===== src/rtl/alu_arbiter.sv =====
// Round-robin front end that time-shares one combinational ALU between NREQ requesters.
// Operands are held in registers for SETTLE cycles, then the ALU result is captured and returned.
module alu_arbiter #(
   parameter int  NREQ   = 4,
   parameter int  WIDTH  = 64,
   parameter int  SETTLE = 1,
   localparam int IDW    = $clog2(NREQ)
) (
   input  logic                  clk,
   input  logic                  rst_n,
   input  logic [NREQ-1:0]       req_valid,
   output logic [NREQ-1:0]       req_ready,
   input  logic [NREQ*5-1:0]     req_cmd,
   input  logic [NREQ*7-1:0]     req_opm,
   input  logic [NREQ*WIDTH-1:0] req_a,
   input  logic [NREQ*WIDTH-1:0] req_b,
   output logic                  rsp_valid,
   input  logic                  rsp_ready,
   output logic [IDW-1:0]        rsp_id,
   output logic [WIDTH-1:0]      rsp_out,
   output logic [WIDTH-1:0]      rsp_flags,
   output logic                  rsp_err,
   output logic                  busy,
   output logic [4:0]            alu_cmd,
   output logic [6:0]            alu_opm,
   output logic [WIDTH-1:0]      alu_a,
   output logic [WIDTH-1:0]      alu_b,
   input  logic [WIDTH-1:0]      alu_out,
   input  logic [WIDTH-1:0]      alu_regF,
   input  logic [WIDTH-1:0]      alu_error
);

   typedef enum logic [1:0] {S_IDLE, S_ISSUE, S_RESP} state_t;

   state_t           r_state;
   state_t           w_state_nxt;
   logic [IDW-1:0]   r_ptr;
   logic [3:0]       r_cnt;
   logic [IDW-1:0]   r_rsp_id;
   logic [WIDTH-1:0] r_rsp_out;
   logic [WIDTH-1:0] r_rsp_flags;
   logic             r_rsp_err;
   logic [4:0]       r_alu_cmd;
   logic [6:0]       r_alu_opm;
   logic [WIDTH-1:0] r_alu_a;
   logic [WIDTH-1:0] r_alu_b;

   logic [IDW:0]     w_pick;
   logic             w_any;
   logic [IDW-1:0]   w_win;
   logic [IDW-1:0]   w_ptr_nxt;
   logic             w_xfer;

   // Scanning from the far end lets the requester closest to the pointer overwrite the rest.
   function automatic logic [IDW:0] f_pick(input logic [NREQ-1:0] valid,
                                           input logic [IDW-1:0]  ptr);
      logic [IDW:0] sum;
      logic [IDW:0] res;
      res = '0;
      for (int k = NREQ-1; k >= 0; k--) begin
         sum = {1'b0, ptr} + (IDW+1)'(k);
         if (sum >= (IDW+1)'(NREQ)) sum = sum - (IDW+1)'(NREQ);
         if (valid[sum[IDW-1:0]]) res = {1'b1, sum[IDW-1:0]};
      end
      return res;
   endfunction

   assign w_pick    = f_pick(req_valid, r_ptr);
   assign w_any     = w_pick[IDW];
   assign w_win     = w_pick[IDW-1:0];
   assign w_ptr_nxt = (w_win == IDW'(NREQ-1)) ? '0 : w_win + 1'b1;
   assign w_xfer    = (r_state == S_IDLE) && w_any;
   assign req_ready = w_xfer ? (NREQ'(1) << w_win) : '0;

   always_comb begin
      w_state_nxt = r_state;
      case (r_state)
         S_IDLE:  if (w_xfer) w_state_nxt = S_ISSUE;
         S_ISSUE: if (r_cnt == 4'd0) w_state_nxt = S_RESP;
         S_RESP:  if (rsp_ready) w_state_nxt = S_IDLE;
         default: w_state_nxt = S_IDLE;
      endcase
   end

   // ALU input registers only move on a grant, so the ALU's flag state is left undisturbed.
   always_ff @(posedge clk) begin
      if (!rst_n) begin
         r_state     <= S_IDLE;
         r_ptr       <= '0;
         r_cnt       <= '0;
         r_rsp_id    <= '0;
         r_rsp_out   <= '0;
         r_rsp_flags <= '0;
         r_rsp_err   <= 1'b0;
         r_alu_cmd   <= 5'b11111;
         r_alu_opm   <= '0;
         r_alu_a     <= '0;
         r_alu_b     <= '0;
      end else begin
         r_state <= w_state_nxt;
         case (r_state)
            S_IDLE: begin
               if (w_xfer) begin
                  r_alu_cmd <= req_cmd[5*int'(w_win) +: 5];
                  r_alu_opm <= req_opm[7*int'(w_win) +: 7];
                  r_alu_a   <= req_a[WIDTH*int'(w_win) +: WIDTH];
                  r_alu_b   <= req_b[WIDTH*int'(w_win) +: WIDTH];
                  r_rsp_id  <= w_win;
                  r_ptr     <= w_ptr_nxt;
                  r_cnt     <= 4'(SETTLE-1);
               end
            end
            S_ISSUE: begin
               if (r_cnt == 4'd0) begin
                  r_rsp_out   <= alu_out;
                  r_rsp_flags <= alu_regF;
                  r_rsp_err   <= |alu_error;
               end else begin
                  r_cnt <= r_cnt - 4'd1;
               end
            end
            default: ;
         endcase
      end
   end

   assign rsp_valid = (r_state == S_RESP);
   assign busy      = (r_state != S_IDLE);
   assign rsp_id    = r_rsp_id;
   assign rsp_out   = r_rsp_out;
   assign rsp_flags = r_rsp_flags;
   assign rsp_err   = r_rsp_err;
   assign alu_cmd   = r_alu_cmd;
   assign alu_opm   = r_alu_opm;
   assign alu_a     = r_alu_a;
   assign alu_b     = r_alu_b;

endmodule

===== config.mk =====
export PLATFORM = asap7
export DESIGN_NAME = alu_arbiter
export DESIGN_NICKNAME = d
export VERILOG_FILES = /design/src/rtl/alu_arbiter.sv
export SDC_FILE = /design/constraint.sdc
export NUM_CORES = 1
export LEC_CHECK = 0
export ABC_AREA = 1
export BUFFER_PORTS_ARGS = -buffer_cell BUFx2_ASAP7_75t_R
export CAP_MARGIN = 20
export CORE_AREA = 1 1 34.1 34.3
export CORNER = TC
export DETAILED_ROUTE_END_ITERATION = 12
export DIE_AREA = 0 0 35.1 35.3
export GPL_TIMING_DRIVEN = 0
export PLACE_DENSITY_LB_ADDON = 0.15
export SETUP_SLACK_MARGIN = 2.0
export SYNTH_ARGS = -nofsm -noshare
export SYNTH_HDL_FRONTEND = slang
export SYNTH_SLANG_ARGS = --single-unit

===== constraint.sdc =====
# times in ps, capacitances in fF
create_clock -name clk -period 765 [get_ports clk]
set_input_delay 38.25 -clock clk [delete_from_list [all_inputs] [get_ports clk]]
set_output_delay 38.25 -clock clk [all_outputs]
set_load 0.5 [all_outputs]

# --- Yosys cells after proc, flatten, opt, wreduce, memory -nomap -nowiden ---
# Index checks and enable logic that the tools add are counted.
# W data, S select, Z words.
totals:
  register_bits: 279
  out_inout_bits: 277
  word_cells: 77
op_classes:
  add_sub_neg: 9
  mul: 2
  n_lt_le_gt_ge: 8
  n_eq_ne: 7
  n_shift: 5
  muxes: 25
  n_reduce_logical: 10
op_table:
  columns: ["operator", "n"]
  rows:
  - ["$shiftx A256 B9 Y64", 2]
  - ["$reduce_or A64 Y1", 1]
  - ["$shiftx A28 B6 Y7", 1]
  - ["$shiftx A20 B6 Y5", 1]
  - ["$mux W2", 8]
  - ["$lt A2 B3 Y1 const B", 4]
  - ["$mux W3", 4]
  - ["$mux W4", 3]
  - ["$mul A3 B2 Y5 const A", 2]
  - ["$ge A3 B3 Y1 const B", 3]
  - ["$bmux W1 S2", 4]
  - ["$pmux W4 S2", 1]
  - ["$sub A2 B1 Y2 const B", 4]
  - ["$add A2 B2 Y3 const B", 2]
  - ["$ne A2 B2 Y1 const B", 3]
  - ["$pmux W2 S3", 1]
  - ["$reduce_and A3 Y1", 2]
  - ["$eq A2 B2 Y1 const B", 2]
  - ["$logic_not A4 Y1", 1]
  - ["$mux W1", 4]
  - ["$reduce_and A2 Y1", 2]
  - ["$reduce_bool A2 Y1", 2]
  - ["$shl A1 B2 Y4 const A", 1]
  - ["$sub A4 B1 Y4 const B", 1]
  - ["7 further kinds", 7]

# --- Logic depth before layout (Yosys ltp) ---
# Gate-level depths: netlist of run 1.
logic_depth:
  depth_word: 12
  mapped_depth: 13

# --- Worst setup path after synthesis of run 1 ---
# No wires, ideal clock.
synth_timing:
  kind: "reg2reg"
  start: "register r_ptr[0]"
  end: "register r_alu_b[33], in the netlist alu_b[33]"
  setup_time_ps: 21.1
  arrival_ps: 340.0
  required_time_ps: 743.9
  path_slack_ps: 403.9
  path_stages_with_launch: 14
  path_buffers: 3
  period_less_slack_ps: 361.1
  cell_sequence: "DFFHQNx1 > BUFx3 > NAND2x1 > AOI21x1 > NOR2x2 > NAND2x1 > AOI21x1 > NOR2x1 > BUFx3 > INVx2 > BUFx4 > AOI21x1 > NOR2x1 > AOI21x1"
synth_between:
  elab_chain_cells: 11
  word_cells_on_any_way: 30
  cone_classes: "add/sub: 7; order compare: 4; shift: 1; mux: 16; reduce/logical: 2"
synth_lines:
  columns: ["element", "line", "rtl"]
  rows:
  - ["from (decl)", "37", "logic [IDW-1:0] r_ptr;"]
  - ["from (signal assigned)", "109", "r_ptr <= w_ptr_nxt;"]
  - ["$add A2 B2 Y3", "61", "sum = {1'b0, ptr} + (IDW+1)'(k);"]
  - ["$ge A3 B3 Y1 or $sub A2 B1 Y2 (tied branches)", "62", "if (sum >= (IDW+1)'(NREQ)) sum = sum - (IDW+1)'(NREQ);"]
  - ["$mux W2", "62", null]
  - ["$bmux W1 S2", "63", "if (valid[sum[IDW-1:0]]) res = {1'b1, sum[IDW-1:0]};"]
  - ["$mux W1 (implied by the code)", "63", null]
  - ["$mux W3 (3 in a row)", "63", null]
  - ["$mux W3 (*)", "63", null]
  - ["parallel branches: the longest is 2 deep, another holds $shiftx A256 B9 Y64", null, null]
  - ["to (signal assigned)", "107", "r_alu_b <= req_b[WIDTH*int'(w_win) +: WIDTH];"]
  - ["to (decl)", "46", "logic [WIDTH-1:0] r_alu_b;"]
# Every way passes the cells marked *. The select of a mux whose other input is x is not followed.
# A chain may end at the register's enable or synchronous reset.

# --- Worst setup path after layout of run 1 ---
layout_timing:
  start: "register r_ptr[0]"
  end: "output port req_ready[3]"
layout_between:
  elab_chain_cells: 11
  word_cells_on_any_way: 30
  cone_classes: "add/sub: 7; order compare: 4; shift: 1; mux: 17; reduce/logical: 1"
layout_lines:
  columns: ["element", "line", "rtl"]
  rows:
  - ["$add A2 B2 Y3", "61", null]
  - ["$ge A3 B3 Y1 or $sub A2 B1 Y2 (tied branches)", "62", null]
  - ["$mux W2", "62", null]
  - ["$bmux W1 S2", "63", null]
  - ["$mux W1 (implied by the code)", "63", null]
  - ["$mux W3 (3 in a row)", "63", null]
  - ["$mux W3 (*)", "63", null]
  - ["$shl A1 B2 Y4 or $logic_and A1 B1 Y1 (tied branches)", "73, 72", null]
  - ["$mux W4 (*)", "73", "assign req_ready = w_xfer ? (NREQ'(1) << w_win) : '0;"]
  - ["to (decl)", "12", "output logic [NREQ-1:0] req_ready,"]
# Every way passes the cells marked *; elsewhere a longest branch is shown, timed or not. The select of a mux whose other input is x is not followed.

==> results.tsv, run 1 <==
stage	metric	value	unit
setup_path	arrival time at the worst endpoint	495	ps
sta	Fin Setup TNS	0	ps
job	max-cap viol count	0	
setup_path	Critical Path Source Type	register	
worst_hold_path	Worst Hold Class	in2reg	
clock_tree	# H-tree levels	1	
sta	RSZ-0062 raised after global routing	no	
cells_and_area	layout cell share with drive strength beyond 1	60.9	%
clock_tree	Root Driver	BUFx8	
grt	first-pass GRT wire length	18500	um
yosys	syn_area_per_cell	0.118	um2
setup_path	CP Data Required Time	727	ps
yosys	Most used DFF post-synth	DFFHQNx1	
clock_tree	Num CTS Buffers	20	
power	switching power	1.96	mW
grt	GRT Total Usage	12.6	%
place	RePlAce Congestion	0.607	
routing	antenna-violating nets left	0	
routing	1st-iter DRT viols	354	
setup_path	max incr delay on CP	57	ps
die	Die ar.	1240	um2
place	port bufs	1035	
yosys	ys async rst share	0	%
sta	Fmax achieved	1870	MHz
cells_and_area	final net count	5325	
setup_path	worst-path fanout max	10	
sta	Rel. slew slack	72.9	%
power	Worst VDD drop	2.80	mV
yosys	Cells after Synth	2384	
power	switch share	44.5	%
die	Die X	35.1	um
clock_tree	CTS tree	built	
routing	DRC Markers	0	
sta	Clock Skews	8.05	ps
place	Inst Count DP	3727	
setup_path	Crit Path Category	reg2out	
yosys	Synthesis Warnings	1	
setup_path	CP endpoint kind	primary output	
setup_path	slowest CP cell	DFFHQNx1	
yosys	Seq/Total Area, Yosys	28.8	%
yosys	register bit total from synthesis	279	
run_status	status	completed	
place	Setup WS pre-CTS	324	ps
sta	Slew Viols, Final	0	
routing	Post-Route WL	13600	um
cells_and_area	final cell count without fillers	4888	
cells_and_area	ant diodes	0	
yosys	syn nets	3143	
yosys	Mapped Area	282	um2
power	total power draw	4.40	mW
cells_and_area	Syn-to-layout area delta	62.0	%
power	cell internal pwr	2.44	mW
clock_tree	TritonCTS Sinks	279	
routing	drt pass-1 iters	7	
sta	Final Critical Period	534	ps
die	Core ar.	1100	um2
clock_tree	Reg clk slew, reported paths	18	ps
power	Reg power frac	18.7	%
place	DP HPWL	11000	um
die	IO Pins	1036	
setup_path	crit-path leading delay family	buffers and inverters	
sta	Setup Viol. Count Final	0	
routing	vias	31400	
setup_path	Critical Path Most Common Cell	BUFx2	
clock_tree	clock insertion delay at the later pin of the skew report	97	ps
grt	number of global-route vias before repair	28500	
power	Leakage	411	nW
clock_tree	Clock Tree Buf Depth	3	
grt	GRT overflow	0	
die	initial core utilization	25.7	%
setup_path	CP Cell Sequence	BUFx3 -> AND2x2 -> NOR2x1 -> AND2x2 -> AO21x1 -> BUFx3 -> INVx2 -> OAI21x1 -> BUFx2 -> BUFx2 -> NOR2x1 -> BUFx2	
power	Clock power frac	9.2	%
die	Die Span Y	35.3	um
sta	final worst-path cycle share	69.8	%
sta	Worst Tran Pin Value	86.6	ps
sta	Final Hold Fails	0	
sta	final setup margin	231	ps
clock_tree	Post-CTS Resized	0	
die	row count	123	
power	Gate power share	72.1	%
routing	Vias/cell	6.42	
routing	DR WL/cell	2.78	um
power	power density over the cells	9610	nW/um2
grt	pin count of the biggest net entering global routing	21	
setup_path	Bufs and invs on worst path	6	
yosys	Cell variety after synth	27	
-- worst paths after layout --
check                           slack (ps)      endpoint       from  cells after the start
worst max register to register         277     alu_b[21]   r_ptr[0]                     15
worst min register to register          60     rsp_id[0]  rsp_id[0]                      1
worst max-delay path                   231  req_ready[3]   r_ptr[0]                     12
worst min-delay path                     1     alu_b[19]  req_b[83]                      6
-- synth_stat cells (5+ instances only) --
cell	number	area share, %
NOR2x1	154	4.8
NAND2x1	121	3.7
NAND3x1	138	7.8
OR4x1	20	0.72
OAI21x1	185	7.6
AND2x2	83	2.6
BUFx4f	5	0.21
AND3x1	27	0.84
OR3x1	59	1.8
AO21x1	121	3.7
DFFHQNx1	279	29
AOI21x1	347	14
BUFx2	135	3.5
INVx1	317	4.9
OA21x2	281	10
BUFx3	63	2.0
BUFx4	9	0.33
AOI211x1	24	1.5
-- power by group through the flow --
| stage | Combinational, mW | Clock [mW] | Sequential [mW] |
|---|---|---|---|
| floorplan | 2.01 | 0 | 0.831 |
| global placement | 2.65 | 0 | 0.836 |
| detailed placement | 2.64 | 0 | 0.837 |
| CTS | 3.00 | 0.409 | 0.822 |
| global route | 3.33 | 0.424 | 0.829 |
| finish | 3.17 | 0.404 | 0.822 |
-- cell usage in the layout, fill, tap and decap left out, types with 2 or more instances in the layout --
| cell type | netlist | layout |
|---|---|---|
| AND2x2 | 83 | 83 |
| AND3x1 | 27 | 27 |
| AO21x1 | 121 | 121 |
| AOI211x1 | 24 | 24 |
| AOI21x1 | 347 | 347 |
| BUFx10 | 0 | 3 |
| BUFx16f | 0 | 17 |
| BUFx2 | 135 | 2299 |
| BUFx24 | 0 | 2 |
| BUFx3 | 63 | 63 |
| BUFx4 | 9 | 9 |
| BUFx4f | 5 | 6 |
| BUFx8 | 0 | 3 |
| DFFHQNx1 | 279 | 279 |
| INVx1 | 317 | 317 |
| INVx2 | 4 | 4 |
| INVx3 | 0 | 3 |
| INVx6 | 0 | 2 |
| NAND2x1 | 121 | 121 |
| NAND2x2 | 3 | 3 |
| NAND3x1 | 138 | 138 |
| NOR2x1 | 154 | 154 |
| NOR2x2 | 2 | 2 |
| OA211x2 | 2 | 2 |
| OA21x2 | 281 | 281 |
| OAI21x1 | 185 | 185 |
| OR3x1 | 59 | 59 |
| OR4x1 | 20 | 20 |
-- metal layers --
layer  vias up  wire length (um)  part of all wire (%)  global-route usage (%)
M2       16400              4770                    35                    25.4
M4         620              1970                    14                    8.18
M6           6                24                  0.18                   0.200
M1       12200                 -                     -                       -
M7           -                26                  0.19                   0.172
M3        2108              5780                    43                    22.8
M5          14              1010                   7.4                    5.72
-- cell families (layout without fill, tap and decap cells) --
logic type | count (synthesis) | in the layout | share of synthesized area, %
AOI/OAI and AO/OA | 960 | 960 | 37.4
and+or+nand+nor | 609 | 609 | 22.6
xor gates and xnor gates | 2 | 2 | 0.114
DFF | 279 | 279 | 28.8
buffers and inverters | 534 | 2730 | 11.0
-- state kept, by name, summed over array words and instances (netlist names) --
register	count
rsp_err	1
rsp_out	64
r_state	2
r_ptr	2
alu_cmd	5
alu_a	64
rsp_id	2
rsp_flags	64
r_cnt	4
alu_opm	7
alu_b	64
-- final cells by class --
class / count / area, um2
fillers: 6379 / 640
multi-input cells: 1571 / 170
repair buffers: 2160 / 157
flip-flops and latches: 279 / 81.4
plain buffers: 213 / 17.0
inverters: 321 / 14.1
well taps: 308 / 8.98
clock buffers: 30 / 7.87
clock inverters: 6 / 0.831
-- worst register-to-register path, stage by stage, from the launching register on --
cell	delay [ps]
DFFHQNx1	57
BUFx3	35
NAND2x1	30
AOI21x1	28
NOR2x2	21
OAI21x1	22
NAND2x2	39
BUFx3	53
BUFx2	63
NAND3x1	21
AOI21x1	15
BUFx2	23
NOR2x1	11
BUFx2	22
AOI21x1	11
BUFx2	20
-- repair_timing --
| item | in CTS | in global routing |
|---|---|---|
| hold buffers | 756 | 369 |
| hold endpoints to repair | 270 | 94 |
| setup buffers | 0 | 0 |
-- per-stage QoR --
stage,hold slack (ps),area [um2],utilization (%)
finish,1.40,458,41.7
global route,0.247,458,41.7
CTS,-28.0,431,39.2
detailed placement,59.6,367,33.4
global placement,59.1,367,33.4
floorplan,49.1,282,-
No activity file was read; power rests on OpenSTA's default activity.
==> inputs of run 2 (changes only) <==
- clock period: 765 -> 470 ps (I/O delays scaled with it)
==> run 2 against run 1 <==
The flow now finishes with violations (hold timing); clock power up 63%; routed wire length up 3.1%; sequential power up 63%; cell count up 11%; die area unchanged; core utilization up 3.8 points; clock-buffer cell count unchanged; final area up 9.2%; non-clock buffer count up 549; critical path type is now reg2reg.
==> results.tsv, run 2 (same netlist as run 1, synthesis figures left out) <==
stage	metric	value	unit
sta	Final Critical Period	451	ps
setup_path	CP Cell Sequence	BUFx6f -> AND2x2 -> NOR2x1 -> AND2x2 -> NOR2x1 -> INVx1 -> NOR2x1 -> BUFx6f -> BUFx4 -> OAI21x1 -> BUFx2 -> AOI21x1 -> BUFx2 -> NOR2x1 -> BUFx2 -> AOI21x1 -> BUFx2	
setup_path	slowest CP cell	DFFHQNx1	
run_status	failing checks	hold timing	
clock_tree	CTS tree	built	
routing	DRC Markers	0	
clock_tree	Reg clk slew, reported paths	17	ps
sta	Final Hold Fails	12	
sta	Setup Viol. Count Final	0	
cells_and_area	most frequent cells in the layout	BUFx2, AOI21x1, INVx1, OA21x2, DFFHQNx1	
routing	M2 wire length	4920	um
place	RePlAce Congestion	0.607	
cells_and_area	Multi-input gate area	170	um2
place	DP HPWL	11000	um
routing	M4 wire len	1900	um
clock_tree	Root Driver	BUFx8	
place	Inst Count DP	3727	
grt	number of global-route vias before repair	28600	
sta	Slew Viols, Final	0	
die	Die Span Y	35.3	um
die	initial core utilization	25.7	%
cells_and_area	layout cell share with drive strength beyond 1	65.1	%
cells_and_area	FF/Latch Area	81.4	um2
grt	pin count of the biggest net entering global routing	21	
routing	drt pass-1 iters	4	
routing	M3 wire len	6180	um
place	Cell Area, Placed	367	um2
cells_and_area	most common cell after layout, fill and taps aside	BUFx2	
grt	GRT overflow	0	
place	Setup WS pre-CTS	29.2	ps
sta	Fin Setup TNS	0	ps
setup_path	max incr delay on CP	62	ps
sta	Fmax achieved	2220	MHz
die	IO Pins	1036	
setup_path	arrival time at the worst endpoint	536	ps
sta	Hold Slack	-4.74	ps
power	total power draw	7.57	mW
routing	vias	34000	
cells_and_area	Syn-to-layout area delta	76.9	%
clock_tree	# H-tree levels	1	
place	port bufs	1035	
die	row count	123	
run_status	status	complete, but fails checks	
setup_path	CP endpoint kind	register	
routing	DR WL/cell	2.57	um
setup_path	CP Data Required Time	554	ps
clock_tree	Num CTS Buffers	20	
clock_tree	Clock Tree Buf Depth	3	
cells_and_area	Final Util	45.5	%
sta	Worst Tran Pin Value	85.2	ps
die	Die X	35.1	um
sta	final worst-path cycle share	96.1	%
sta	final setup margin	18.6	ps
cells_and_area	area of all placed cells without fillers	500	um2
cells_and_area	final net count	5874	
die	Core ar.	1100	um2
worst_hold_path	Worst Hold Class	in2reg	
setup_path	Crit Path Category	reg2reg	
routing	1st-iter DRT viols	343	
setup_path	Critical Path Source Type	register	
power	Leakage	457	nW
power	Worst VDD drop	4.73	mV
power	power density over the cells	15200	nW/um2
cells_and_area	final cell count without fillers	5437	
routing	antenna-violating nets left	0	
setup_path	worst-path fanout max	10	
grt	first-pass GRT wire length	18500	um
sta	Clock Skews	7.89	ps
cells_and_area	fillers	6310	
routing	Post-Route WL	14000	um
sta	RSZ-0062 raised after global routing	no	
job	max-cap viol count	0	
die	Die ar.	1240	um2
routing	DR top layer	M7	
clock_tree	TritonCTS Sinks	279	
sta	Rel. slew slack	73.4	%
cells_and_area	ant diodes	0	
routing	Vias/cell	6.25	
clock_tree	clock insertion delay at the later pin of the skew report	97	ps
grt	GRT Total Usage	12.6	%
run 2: cell types whose count changed in the layout (fill, tap and decap cells not counted), sizes merged:
cell  previous run  this run
BUF           2403      2952
run 2: critical path: cells and delay by family, from the launching register on:
kind / cells / cell delay, ps
buf+inv: 8 / 206
flops: 1 / 62
compound gates: 3 / 36
simple gates: 6 / 127
run 2: final cells by class:
| cell class | count | share of cell area (%) |
|---|---|---|
| well taps | 308 | 1.80 |
| clock inverters | 6 | 0.166 |
| clock buffers | 30 | 1.58 |
| plain buffers | 213 | 3.74 |
| multi-input cells | 1571 | 34.0 |
| repair buffers | 2709 | 39.6 |
| inverters | 321 | 2.83 |
| flip-flops and latches | 279 | 16.3 |
run 2: worst paths after layout:
kind	startpoint	end	slack (ps)	cells past startpoint
worst min register to register	rsp_id[0]	rsp_id[0]	60	1
worst max register to register	r_ptr[0]	alu_a[3]	19	17
worst max-delay path	r_ptr[0]	alu_a[3]	19	17
worst min-delay path	req_b[8]	alu_b[8]	-5	5
run 2: what timing repair did:
action                                  4_1_cts  5_1_grt
endpoints found under the setup margin        4       31
gates resized for setup                      21       52
setup buffers                                 4        8
hold buffers                                755      907
pin swaps                                     4        3
hold endpoints to repair                    270      266
run 2: power breakdown:
part / switching (mW) / internal, mW
sequential: 0.0959 / 1.24
clock: 0.297 / 0.359
combinational: 2.91 / 2.67
run 2: per-layer routing:
layer  global-route usage, %  vias up
M7                     0.172        -
M1                         -    13300
M3                      22.9     2288
M5                      5.72       16
M2                      25.5    17700
M6                     0.200        8
M4                      8.17      633
